**config.mk**
```make
export PLATFORM = asap7
export DESIGN_NAME = std_shift_serializer
export DESIGN_NICKNAME = d
export VERILOG_FILES = /design/src/rtl/std_shift_serializer_pkg.sv /design/src/rtl/std_register.sv /design/src/rtl/std_shift_serializer.sv
export SDC_FILE = /design/constraint.sdc
export NUM_CORES = 1
export LEC_CHECK = 0
export CAP_MARGIN = 20
export CORE_MARGIN = 1.5
export CORE_UTILIZATION = 55
export CORNER = BC
export DETAILED_ROUTE_END_ITERATION = 12
export DONT_BUFFER_PORTS = 1
export PLACE_DENSITY = 0.85
export REMOVE_ABC_BUFFERS = 1
export SYNTH_ARGS = -nofsm -noshare
export SYNTH_HDL_FRONTEND = slang
export SYNTH_SLANG_ARGS = --single-unit
export TNS_END_PERCENT = 5
```
**constraint.sdc**
```tcl
# times in ps, capacitances in fF
create_clock -name clk -period 200 [get_ports clk]
set_clock_uncertainty 10 [all_clocks]
set_input_delay 30 -clock clk [delete_from_list [all_inputs] [get_ports clk]]
set_output_delay 30 -clock clk [all_outputs]
set_load 0.5 [all_outputs]
```
**src/rtl/std_shift_serializer_pkg.sv**
```systemverilog
// Shared types and helpers for the std_shift_serializer block.
// Optional parity output is controlled by STD_SHIFT_SERIALIZER_PARITY_EN (see top).
package std_shift_serializer_pkg;

  typedef logic [7:0] std_clock_info_t;

  typedef enum logic {
    STD_SER_IDLE,
    STD_SER_SHIFT
  } std_shift_serializer_state_t;

  // A zero or oversized request means "emit the whole word".
  function automatic int std_ser_eff_count(input int count, input int n);
    return (count == 0 || count >= n) ? n : count;
  endfunction

endpackage

```
**src/rtl/std_register.sv**
```systemverilog
// Plain D register with asynchronous active-low reset to zero.
module std_register
  import std_shift_serializer_pkg::*;
#(
  parameter std_clock_info_t CLOCK_INFO = 'b0,
  parameter int              WIDTH      = 1
) (
  input  logic             clk,
  input  logic             rst,
  input  logic [WIDTH-1:0] d,
  output logic [WIDTH-1:0] q
);

  if (WIDTH < 1 || $bits(CLOCK_INFO) < 1) begin : g_bad_cfg
    $error("std_register: invalid configuration");
  end

  always_ff @(posedge clk or negedge rst) begin
    if (!rst) q <= '0;
    else      q <= d;
  end

endmodule

```
**src/rtl/std_shift_serializer.sv**
```systemverilog
// Parallel-in / serial-out symbol shifter with valid/ready on both sides.
// Define STD_SHIFT_SERIALIZER_PARITY_EN to add the out_parity output.
module std_shift_serializer
  import std_shift_serializer_pkg::*;
#(
  parameter std_clock_info_t CLOCK_INFO   = 'b0,
  parameter int              DATA_WIDTH   = 32,
  parameter int              SYMBOL_WIDTH = 8,
  parameter bit              MSB_FIRST    = 1'b1,
  localparam int             N_SYMBOLS    = DATA_WIDTH / SYMBOL_WIDTH,
  localparam int             CNT_W        = $clog2(N_SYMBOLS + 1)
) (
  input  logic                    clk,
  input  logic                    rst,
  input  logic                    clear,
  input  logic                    in_valid,
  output logic                    in_ready,
  input  logic [DATA_WIDTH-1:0]   in_data,
  input  logic [CNT_W-1:0]        in_count,
  output logic                    out_valid,
  input  logic                    out_ready,
  output logic [SYMBOL_WIDTH-1:0] out_data,
  output logic                    out_last,
  output logic                    busy
`ifdef STD_SHIFT_SERIALIZER_PARITY_EN
  ,
  output logic                    out_parity
`endif
);

  if (SYMBOL_WIDTH < 1 || (DATA_WIDTH % SYMBOL_WIDTH) != 0) begin : g_bad_width
    $error("std_shift_serializer: SYMBOL_WIDTH must divide DATA_WIDTH");
  end

  std_shift_serializer_state_t state, state_next;
  logic                  state_bits;
  logic [DATA_WIDTH-1:0] shreg, shreg_next;
  logic [CNT_W-1:0]      remaining, remaining_next;
  logic                  accept, beat;

  std_register #(.CLOCK_INFO(CLOCK_INFO), .WIDTH(1)) u_state_reg (
    .clk (clk),
    .rst (rst),
    .d   (state_next),
    .q   (state_bits)
  );

  std_register #(.CLOCK_INFO(CLOCK_INFO), .WIDTH(DATA_WIDTH)) u_data_reg (
    .clk (clk),
    .rst (rst),
    .d   (shreg_next),
    .q   (shreg)
  );

  std_register #(.CLOCK_INFO(CLOCK_INFO), .WIDTH(CNT_W)) u_count_reg (
    .clk (clk),
    .rst (rst),
    .d   (remaining_next),
    .q   (remaining)
  );

  assign state     = std_shift_serializer_state_t'(state_bits);
  assign busy      = (state == STD_SER_SHIFT);
  assign out_valid = busy;
  assign out_last  = busy && (remaining == CNT_W'(1));
  assign out_data  = MSB_FIRST ? shreg[DATA_WIDTH-1 -: SYMBOL_WIDTH]
                               : shreg[SYMBOL_WIDTH-1:0];

  // rst gating keeps in_ready low while the engine is held in reset.
  assign in_ready = rst && !clear && ((state == STD_SER_IDLE) || (out_ready && out_last));
  assign accept   = in_valid && in_ready;
  assign beat     = out_valid && out_ready;

`ifdef STD_SHIFT_SERIALIZER_PARITY_EN
  assign out_parity = busy & (^out_data);
`endif

  always_comb begin
    state_next     = state;
    shreg_next     = shreg;
    remaining_next = remaining;
    if (clear) begin
      state_next     = STD_SER_IDLE;
      shreg_next     = '0;
      remaining_next = '0;
    end else begin
      if (beat) begin
        shreg_next = MSB_FIRST ? (shreg << SYMBOL_WIDTH) : (shreg >> SYMBOL_WIDTH);
        if (remaining != '0) remaining_next = remaining - CNT_W'(1);
        // Leftover bits of a truncated word are discarded on the final beat.
        if (out_last) begin
          state_next = STD_SER_IDLE;
          shreg_next = '0;
        end
      end
      if (accept) begin
        state_next     = STD_SER_SHIFT;
        shreg_next     = in_data;
        remaining_next = CNT_W'(std_ser_eff_count(int'(in_count), N_SYMBOLS));
      end
    end
  end

endmodule

```
**asap7_excerpts/config.mk**
```make
# From asap7/config.mk (excerpt)
# A value set with ?= is a default, which the design's own settings replace.
export DONT_USE_CELLS          = *x1p*_ASAP7* *xp*_ASAP7*
export DONT_USE_CELLS          += SDF* ICG*
export IO_PLACER_H             ?= M4
export IO_PLACER_V             ?= M5
export MIN_ROUTING_LAYER       ?= M2
export MIN_CLK_ROUTING_LAYER   ?= M4
export MAX_ROUTING_LAYER       ?= M7
```
**asap7_excerpts/tech.lef**
```lef
# From asap7/lef/asap7_tech_1x_201209.lef (excerpt)
LAYER M2
  TYPE ROUTING ;
  DIRECTION HORIZONTAL ;
  WIDTH 0.018 ;
  PITCH 0.045 0.036 ;
END M2
LAYER M3
  TYPE ROUTING ;
  DIRECTION VERTICAL ;
  PITCH 0.036 ;
  WIDTH 0.018 ;
END M3
LAYER M4
  TYPE ROUTING ;
  DIRECTION HORIZONTAL ;
  PITCH 0.048 ;
  WIDTH 0.024 ;
END M4
LAYER M5
  TYPE ROUTING ;
  DIRECTION VERTICAL ;
  PITCH 0.048 ;
  WIDTH 0.024 ;
END M5
LAYER M6
  TYPE ROUTING ;
  DIRECTION HORIZONTAL ;
  PITCH 0.064 ;
  WIDTH 0.032 ;
END M6
LAYER M7
  TYPE ROUTING ;
  DIRECTION VERTICAL ;
  PITCH 0.064 ;
  WIDTH 0.032 ;
  TYPE ROUTING ;
  DIRECTION VERTICAL ;
END M7
# From asap7/lef/asap7sc7p5t_28_R_1x_220121a.lef (excerpt)
SITE asap7sc7p5t
  CLASS CORE ;
  SIZE 0.054 BY 0.270 ;
END asap7sc7p5t
```
**asap7_excerpts/setRC.tcl**
```tcl
# From asap7/setRC.tcl (excerpt)
# Resistance in kohm and capacitance in fF, per um of wire. Final timing uses extracted values instead.
set_layer_rc -layer M2 -resistance 4.62311E-02 -capacitance 1.84542E-01
set_layer_rc -layer M3 -resistance 3.63251E-02 -capacitance 1.53955E-01
set_layer_rc -layer M4 -resistance 2.03083E-02 -capacitance 1.89434E-01
set_layer_rc -layer M5 -resistance 1.93005E-02 -capacitance 1.71593E-01
set_layer_rc -layer M6 -resistance 1.18619E-02 -capacitance 1.76146E-01
set_layer_rc -layer M7 -resistance 1.25311E-02 -capacitance 1.47030E-01
set_wire_rc -signal -resistance 3.23151E-02 -capacitance 1.73323E-01
set_wire_rc -clock -resistance 5.13971E-02 -capacitance 1.44549E-01
```
**asap7_excerpts/cells.lib**
```liberty
/* Excerpt of the cell library that the flow read, with its values unchanged. It holds, for a
   selection of cell families, the type with the most total area after synthesis. It also covers
   part of the worst setup path after synthesis. Delay tables are given for some arcs of that path,
   cut to the rows and columns near its slews and loads. All files have the units and conditions of
   the first. Other cells, attributes and tables are omitted. */
/* asap7/lib/NLDM/asap7sc7p5t_AO_RVT_FF_nldm_211120.lib.gz */
library (asap7sc7p5t_AO_RVT_FF_nldm_211120) {
  delay_model : table_lookup;
  capacitive_load_unit (1,ff);
  leakage_power_unit : "1pW";
  time_unit : "1ps";
  voltage_unit : "1V";
  nom_temperature : 0;
  nom_voltage : 0.77;
  operating_conditions (PVT_0P77V_0C) {
    process : 1;
    temperature : 0;
    voltage : 0.77;
  }
  lu_table_template (delay_template_7x7_x1) {
    variable_1 : input_net_transition;
    variable_2 : total_output_net_capacitance;
  }
  cell (AO221x2_ASAP7_75t_R) {
    area : 0.16038;
    leakage_power () {
      value : 116.013;
    }
    pin (Y) {
      direction : output;
      function : "(A1 * A2) + (B1 * B2) + (C)";
      max_capacitance : 92.16;
    }
    pin (A1) {
      direction : input;
      capacitance : 0.523944;
    }
    pin (A2) {
      direction : input;
      capacitance : 0.489429;
    }
    pin (B1) {
      direction : input;
      capacitance : 0.570629;
    }
    pin (B2) {
      direction : input;
      capacitance : 0.537131;
    }
    pin (C) {
      direction : input;
      capacitance : 0.533998;
    }
  }
  cell (AO31x2_ASAP7_75t_R) {
    area : 0.23328;
    pin (Y) {
      direction : output;
      function : "(A1 * A2 * A3) + (B)";
      max_capacitance : 92.16;
      timing () {
        related_pin : "A1";
        timing_sense : positive_unate;
        timing_type : combinational;
        cell_rise (delay_template_7x7_x1) {
          index_1 ("20, 40");
          index_2 ("2.88, 5.76");
          values ( \
            "21.7983, 26.1826", \
            "25.3844, 29.8431" \
          );
        }
      }
    }
    pin (A1) {
      direction : input;
      capacitance : 1.23661;
    }
    pin (A2) {
      direction : input;
      capacitance : 1.15767;
    }
    pin (A3) {
      direction : input;
      capacitance : 1.1476;
    }
    pin (B) {
      direction : input;
      capacitance : 0.995971;
    }
  }
}
/* asap7/lib/NLDM/asap7sc7p5t_INVBUF_RVT_FF_nldm_220122.lib.gz */
library (asap7sc7p5t_INVBUF_RVT_FF_nldm_211120) {
  lu_table_template (delay_template_7x7_x1) {
    variable_1 : input_net_transition;
    variable_2 : total_output_net_capacitance;
  }
  cell (BUFx2_ASAP7_75t_R) {
    area : 0.0729;
    leakage_power () {
      value : 86.9786;
    }
    pin (Y) {
      direction : output;
      function : "A";
      max_capacitance : 92.16;
      timing () {
        related_pin : "A";
        timing_sense : positive_unate;
        timing_type : combinational;
        cell_rise (delay_template_7x7_x1) {
          index_1 ("10, 20, 40");
          index_2 ("2.88, 5.76, 11.52");
          values ( \
            "16.6819, 20.7855, 28.5441", \
            "19.4002, 23.4934, 31.2509", \
            "23.184, 27.2907, 35.1222" \
          );
        }
      }
    }
    pin (A) {
      direction : input;
      capacitance : 0.577042;
    }
  }
  cell (BUFx3_ASAP7_75t_R) {
    area : 0.08748;
    pin (Y) {
      direction : output;
      function : "A";
      max_capacitance : 92.16;
      timing () {
        related_pin : "A";
        timing_sense : positive_unate;
        timing_type : combinational;
        cell_rise (delay_template_7x7_x1) {
          index_1 ("10, 20, 40");
          index_2 ("2.88, 5.76");
          values ( \
            "14.7776, 17.6644", \
            "17.495, 20.3944", \
            "21.1285, 24.0605" \
          );
        }
      }
    }
    pin (A) {
      direction : input;
      capacitance : 0.693513;
    }
  }
  cell (INVx1_ASAP7_75t_R) {
    area : 0.04374;
    leakage_power () {
      value : 32.6162;
    }
    pin (Y) {
      direction : output;
      function : "!A";
      max_capacitance : 46.08;
      timing () {
        related_pin : "A";
        timing_sense : negative_unate;
        timing_type : combinational;
        cell_rise (delay_template_7x7_x1) {
          index_1 ("20, 40, 80");
          index_2 ("1.44, 2.88, 5.76");
          values ( \
            "11.5546, 16.0743, 23.6779", \
            "15.3862, 21.4407, 30.6086", \
            "20.7902, 28.861, 41.2033" \
          );
        }
      }
    }
    pin (A) {
      direction : input;
      capacitance : 0.683716;
    }
  }
}
/* asap7/lib/NLDM/asap7sc7p5t_SIMPLE_RVT_FF_nldm_211120.lib.gz */
library (asap7sc7p5t_SIMPLE_RVT_FF_nldm_250407) {
  lu_table_template (delay_template_7x7) {
    variable_1 : input_net_transition;
    variable_2 : total_output_net_capacitance;
  }
  cell (AND3x1_ASAP7_75t_R) {
    area : 0.08748;
    cell_leakage_power : 64.4823;
    leakage_power () {
      value : 64.4823;
    }
    pin (Y) {
      direction : output;
      function : "(A * B * C)";
      max_capacitance : 46.08;
      timing () {
        related_pin : "C";
        timing_sense : positive_unate;
        timing_type : combinational;
        cell_rise (delay_template_7x7) {
          index_1 ("10, 20, 40");
          index_2 ("0.72, 1.44");
          values ( \
            "17.804, 20.4043", \
            "19.0026, 21.6116", \
            "20.7297, 23.4116" \
          );
        }
      }
    }
    pin (A) {
      direction : input;
      capacitance : 0.653322;
    }
    pin (B) {
      direction : input;
      capacitance : 0.612447;
    }
    pin (C) {
      direction : input;
      capacitance : 0.645417;
    }
  }
}
/* asap7/lib/NLDM/asap7sc7p5t_SEQ_RVT_FF_nldm_220123.lib */
library (asap7sc7p5t_SEQ_RVT_FF_nldm_220123) {
  lu_table_template (delay_template_7x7) {
    variable_1 : input_net_transition;
    variable_2 : total_output_net_capacitance;
  }
  cell (DFFASRHQNx1_ASAP7_75t_R) {
    area : 0.37908;
    leakage_power () {
      value : 190.671;
    }
    pin (QN) {
      direction : output;
      function : "IQN";
      max_capacitance : 46.08;
      timing () {
        related_pin : "CLK";
        timing_sense : non_unate;
        timing_type : rising_edge;
        cell_fall (delay_template_7x7) {
          index_1 ("5, 10, 20");
          index_2 ("1.44, 2.88, 5.76");
          values ( \
            "40.4407, 46.7566, 56.3899", \
            "41.9779, 48.2945, 57.9249", \
            "44.7739, 51.0991, 60.73" \
          );
        }
      }
    }
    pin (CLK) {
      direction : input;
      capacitance : 0.503152;
    }
    pin (D) {
      direction : input;
      capacitance : 0.623429;
    }
    pin (RESETN) {
      direction : input;
      capacitance : 0.802909;
    }
    pin (SETN) {
      direction : input;
      capacitance : 1.16446;
    }
    ff (IQN,IQNN) {
      clear : "!SETN";
      clocked_on : "CLK";
      next_state : "!D";
      preset : "!RESETN";
    }
  }
}
```
* Word-level counts from Yosys, hierarchy flattened *
Cells that the tools add are included.

word-level totals
  output and inout port bits = 12
  bits in read-only memories = 0
  latch bits = 0
  logic and storage cells = 36
  input bits = 40
  memories = 0
  bits in registers = 36
  memory bits (writable) = 0

operators by class
  div/mod/pow operators = 0
  mux-type cells = 13
  add/subtract/negate cells = 1
  $mul = 0
  order comparisons = 1
  eq/ne operators = 1
  reductions and logical operators = 16
  shift-type cells = 0
  bitwise operators = 1

operator list
  operator                                           count
  two-way mux 32 bit                                 4
  two-way mux 3 bit                                  5
  nonzero test 3 bit                                 4
  logical AND 1 bit                                  6
  two-way mux 1 bit                                  4
  AND reduction 2 bit                                2
  == test 3 x 1 -> 1 bit (second input constant)     1
  >= comparator 3 bit (second input constant)        1
  logical NOT 3 bit                                  1
  subtractor 3 x 1 -> 3 bit (second input constant)  1
  logical OR 1 bit                                   2
  logical NOT 1 bit                                  1
  NOT 1 bit                                          1

* Depth between registers and ports, before layout *
  word-level depth = 8
  mapped depth = 6
  mapped depth without buffers = 4

* Hierarchy *
Synthesis repeated with hierarchy kept, for this count alone.

unflattened totals
  cells, all modules = 225
  area total of the unflattened synthesis = 32.338 um^2

modules (own cells, without submodules)
  module                      cells each  area each (um^2)  instances  seq. area each (um^2)
  std_shift_serializer        150         15.936            1          0.000
  std_register (u_data_reg)   65          14.507            1          12.131
  std_register (u_count_reg)  7           1.400             1          1.137
  std_register (u_state_reg)  3           0.496             1          0.379

* Worst setup path after synthesis *
Ideal clock, no wire load.

  path kind = flip-flop to output port
  start = register u_count_reg.q[0]
  end = output in_ready
  required time = 160.0 ps
  stages on the path, launching flop included = 6
  buffers on the path = 2
  path slack = 9.8 ps
  data arrival time = 150.2 ps
  path through = DFFASRHQNx1 > INVx1 > AO31x2 > BUFx3 > BUFx2 > AND3x1

on the way
  longest elaborated chain between the ends = 5

ends and longest elaborated chain
  what                    RTL line                    source
  start, declared         std_register.sv:11          output logic [WIDTH-1:0] q
  start signal, assigned  std_register.sv:19          if (!rst) q <= '0;
  start signal, assigned  std_register.sv:20          else q <= d;
  == test 3 x 1 -> 1 bit  std_shift_serializer.sv:65  assign out_last = busy && (remaining == CNT_W'(1));
  logical AND 1 bit       std_shift_serializer.sv:65
  logical AND 1 bit       std_shift_serializer.sv:70  assign in_ready = rst && !clear && ((state == STD_SER_IDLE) || (out_ready && out_last));
  logical OR 1 bit        std_shift_serializer.sv:70
  logical AND 1 bit       std_shift_serializer.sv:70
  end, declared           std_shift_serializer.sv:17  output logic in_ready,

No other way between the ends.

* Worst setup path in the final report *
  start = register u_state_reg.q
  end = output in_ready

on the way
  longest elaborated chain between the ends = 4
  elaborated cells on any way between the ends = 5
  classes of those cells = bitwise (1); reduce/logical (4)

ends and longest elaborated chain
  what                    RTL line
  start, declared         std_register.sv:11
  start signal, assigned  std_register.sv:19
  start signal, assigned  std_register.sv:20
  logical AND 1 bit       std_shift_serializer.sv:65
  logical AND 1 bit       std_shift_serializer.sv:70
  logical OR 1 bit (*)    std_shift_serializer.sv:70
  logical AND 1 bit (*)   std_shift_serializer.sv:70

Every way passes the cells marked *; elsewhere a longest branch is shown, timed or not.

* The excerpt's cells in the synthesized netlist *
instances and area
  cell                           count  total area (um^2)
  DFFASRHQNx1                    36     13.647
  AO221x2                        20     3.208
  AND3x1                         28     2.449
  INVx1                          39     1.706
  BUFx2                          19     1.385
  BUFx3                          8      0.700
  AO31x2                         1      0.233
  types not in the excerpt (23)  65     7.348
  total                          216    30.676

* Cell delays on the worst setup path before layout *
Ideal clock, no wire load.

start of the path
  path kind = flip-flop to output port
  clock arrival at the launching flip-flop = 0.0 ps

arc by arc
  cell         arc        edge in and out  input transition (ps)  load (fF)  cell delay (ps)  output arrival (ps)
  DFFASRHQNx1  CLK -> QN  rise -> fall     0.0                    3.37       46.8             46.8
  INVx1        A -> Y     fall -> rise     29.1                   3.20       19.4             66.3
  AO31x2       A1 -> Y    rise -> rise     25.4                   3.95       24.4             90.7
  BUFx3        A -> Y     rise -> rise     18.0                   5.65       19.7             110.4
  BUFx2        A -> Y     rise -> rise     14.6                   5.48       21.6             132.1
  AND3x1       C -> Y     rise -> rise     19.3                   0.50       18.1             150.2

at the end point
  data arrival time = 150.2 ps
  required time = 160.0 ps
  path slack = 9.8 ps

==> impl_metrics.csv <==
group,metric,value,unit
clock_network,root_buffer,"BUFx2",
global_routing,maximum_number_of_pins_on_one_net_before_global_route_repair,37,
timing,maxSlewHeadroom,64.59,%
timing,period_minus_slack,203.8,ps
clock_network,clk_path_buf_depth,2,
critical_path,r2r_setup_slack,-2,ps
synth,yosysWarnings,1,
global_routing,gr-usage-all-layers,7.112,%
timing,holdWs,1.701,ps
global_routing,global_route_wire_length_before_repair,1021,µm
routing,vias,2410,
critical_path,crit_path_cell_trace,"AO31x2 -> BUFx6f -> AND3x1",
min_path,worst_hold_path_type,"in2reg",
critical_path,worst-r2r-cell-count,4,
layout,design.final.nets,329,
critical_path,sort_of_element_at_the_end_of_the_critical_path,"output pin",
global_routing,grt_overflow,0,
synth,netlist-cell-type-count,30,
global_routing,first_global_vias,2260,
timing,worst_margin_slew,113.3,ps
min_path,worstHoldPathCells,3,
layout,antenna_cells_inserted,0,
min_path,hold_path_end,"u_data_reg.q[15]",
critical_path,worstPathBufferInverterCount,1,
critical_path,path_max_fanout,11,
clock_network,cts.sink_count,36,
synth,postSynthCellCount,216,
timing,layout_setup_ws,-3.792,ps
layout,post_route_cells_drive_above_1_share,34.83,%
run,max_cap_viol_count,0,
timing,finalHoldViolations,0,
routing,drt_iter0_markers,56,
placed_design,placed_cells,286,
layout,layoutNonFillerInstCount,344,
floorplan,floorplan.die_area,109.6,µm²
floorplan,coreArea,54.33,µm²
synth,area_share_of_the_leading_cell_type_in_the_synthesized_netlist,44.49,%
synth,synth.yosys.seq_area_share,44.49,%
routing,routed_wire_length_per_instance,1.878,µm
routing,drt_pre_antenna_iters,4,
placed_design,dp_hpwl,429.4,µm
critical_path,cp_slowest_stage_delay,61,ps
min_path,hold_path_startpoint,"in_data[15]",
critical_path,arrival,164,ps
critical_path,worstReg2RegEnd,"u_data_reg.q[17]",
routing,vias_per_cell,7.006,
routing,wire_length_after_detailed_routing,646,µm
floorplan,floorplan.initialDensity,56.47,%
critical_path,worstReg2RegStart,"u_state_reg.q",
run_status,outcome,"finished with violations",
placed_design,port_buffers,0,
routing,route.detailed.drc,0,
floorplan,die-height,10.47,µm
synth,synthesis.area_per_instance,0.1420,µm²
placed_design,gp_congestion,0.5145,
pwr,p_leak,0.01717,µW
run_status,violations,"negative setup slack",
timing,finalSetupViolations,2,
pwr,worst_ir_drop_vdd,4.697,mV
critical_path,kind_of_critical_path,"reg2out",
clock_network,numCtsBuffers,5,
clock_network,clk_transition_reported_paths,25,ps
floorplan,floorplan.io_pins,52,
synth,synth.ff_latch_count,36,
critical_path,crit_family,"flip-flops",
synth,netlist_top_cells_area,"DFFASRHQNx1, AO221x2, AND3x1",
layout,filler_cell_count,290,
critical_path,worstPathRequired,160,ps
layout,flow.area_growth_from_synthesis,21.29,%
floorplan,placement_rows,27,
synth,synth.largest_area_cell,"DFFASRHQNx1",
synth,post_synth_instance_area,30.68,µm²
clock_network,clkLatencyLatePin,38,ps
clock_network,htree_num_levels,2,
critical_path,startpoint_type,"flop",
timing,final_max_slew_viol_count,0,
pwr,power-per-cell-area,15030,nW/µm²
layout,layout.cell_area.non_filler,37.21,µm²
timing,achievable-frequency,4.907,GHz
routing,drtAntennaViolNets,0,
floorplan,die_x,10.47,µm
placed_design,cell_area_after_placement,32.34,µm²
clock_network,cts_tree,"built",
timing,grt_setup_unrepaired,"yes",
layout,final_core_utilization,68.49,%
critical_path,cpMaxStageDelayCell,"DFFASRHQNx1",
timing,period_share,101.9,%
how the worst max path moves through the flow:
stage                           startpoint          endpoint  slack (ps)  cells after the start
final                        u_state_reg.q          in_ready          -4                      3
after global routing         u_state_reg.q          in_ready          -9                      3
after floorplan                      clear  u_data_reg.q[13]         -42                      4
after detailed placement  u_count_reg.q[1]  u_data_reg.q[13]           7                      4
after CTS                 u_count_reg.q[1]          in_ready          -3                      4
after global placement    u_count_reg.q[1]  u_data_reg.q[13]          11                      4
layout by cell type (no fill, tap or decap), types with 2 or more instances in the layout:
| master | netlist | layout |
|---|---|---|
| INVx2 | 2 | 2 |
| AOI211x1 | 3 | 3 |
| AO221x1 | 4 | 4 |
| NAND2x2 | 1 | 2 |
| AND2x2 | 3 | 3 |
| BUFx2 | 19 | 51 |
| TIEHIx1 | 1 | 36 |
| INVx1 | 39 | 39 |
| AO32x1 | 9 | 9 |
| AO22x1 | 2 | 2 |
| BUFx3 | 8 | 9 |
| BUFx6f | 2 | 2 |
| DFFASRHQNx1 | 36 | 36 |
| OAI21x1 | 2 | 2 |
| AND3x1 | 28 | 28 |
| AND4x1 | 24 | 24 |
| AO221x2 | 20 | 20 |
| BUFx12 | 0 | 2 |
where the power goes:
part / switching, µW / internal [µW] / total (µW)
combinational: 81.0 / 63.6 / 145
sequential: 7.80 / 194 / 202
clock: 89.3 / 123 / 213
state kept, by name, summed over array words and instances, names as in the netlist:
name           flops
u_state_reg.q      1
u_data_reg.q      32
u_count_reg.q      3
synth_stat cells (all sizes together):
cell type,instances
INV,41
DFFASRHQN,36
BUF,29
AND3,28
AND4,25
AO221,24
AO32,9
AND2,3
AOI211,3
AO21,2
AO22,2
OAI21,2
AND5,1
AO31,1
AOI21,1
NAND2,1
NOR2,1
OA211,1
OA21,1
OA22,1
OR4,1
OR5,1
TIEHI,1
XNOR2,1
final cells by class:
cell class	instances	area [µm²]	area share, %
clock buffer	8	1.006	2.704
inverter	41	1.823	4.898
multi-input combinational	111	13.03	35.03
timing repair buffer	58	4.549	12.23
tap	54	1.575	4.232
tie	36	1.575	4.232
sequential	36	13.65	36.68
metrics by stage:
stage	TNS [ps]	power, µW	setup slack (ps)
final	-6.110	559.2	-3.792
after global routing	-52.25	575.8	-8.701
after CTS	-2.770	557.4	-2.770
after detailed placement	0	319.2	7.063
after global placement	0	317.2	11.18
after floorplan	-1221	298.3	-42.04
routing by layer:
layer	wire (µm)	track usage [%]
M6	0	0
M7	0	0
M4	82	2.738
M3	323	15.09
M5	40	3.021
M2	199	13.80
worst reg2reg max path, stage by stage, from the launching register on:
cell	delay, ps
DFFASRHQNx1	61
AND3x1	28
AO21x2	38
AND4x1	33
AO221x2	21
logic make-up (layout without fill, tap and decap cells):
family | count (synthesis) | count (layout) | share of synthesized area (%)
other | 1 | 36 | 0.1426
AND/OR/NAND/NOR | 61 | 63 | 19.11
flip-flops | 36 | 36 | 44.49
AO/OA/AOI/OAI | 47 | 47 | 22.05
buffers and inverters | 70 | 107 | 13.69
XOR/XNOR | 1 | 1 | 0.5228
what timing repair did:
| item | CTS | global route |
|---|---|---|
| gates resized for setup | 2 | 2 |
| cloned | 1 | 1 |
| pin swaps | 6 | 3 |
| setup buffers | 2 | 0 |
| hold endpoints to repair | 70 | 7 |
| hold buffers | 45 | 1 |
| endpoints found under the setup margin | 2 | 26 |
(Power assumes the default switching activity.)
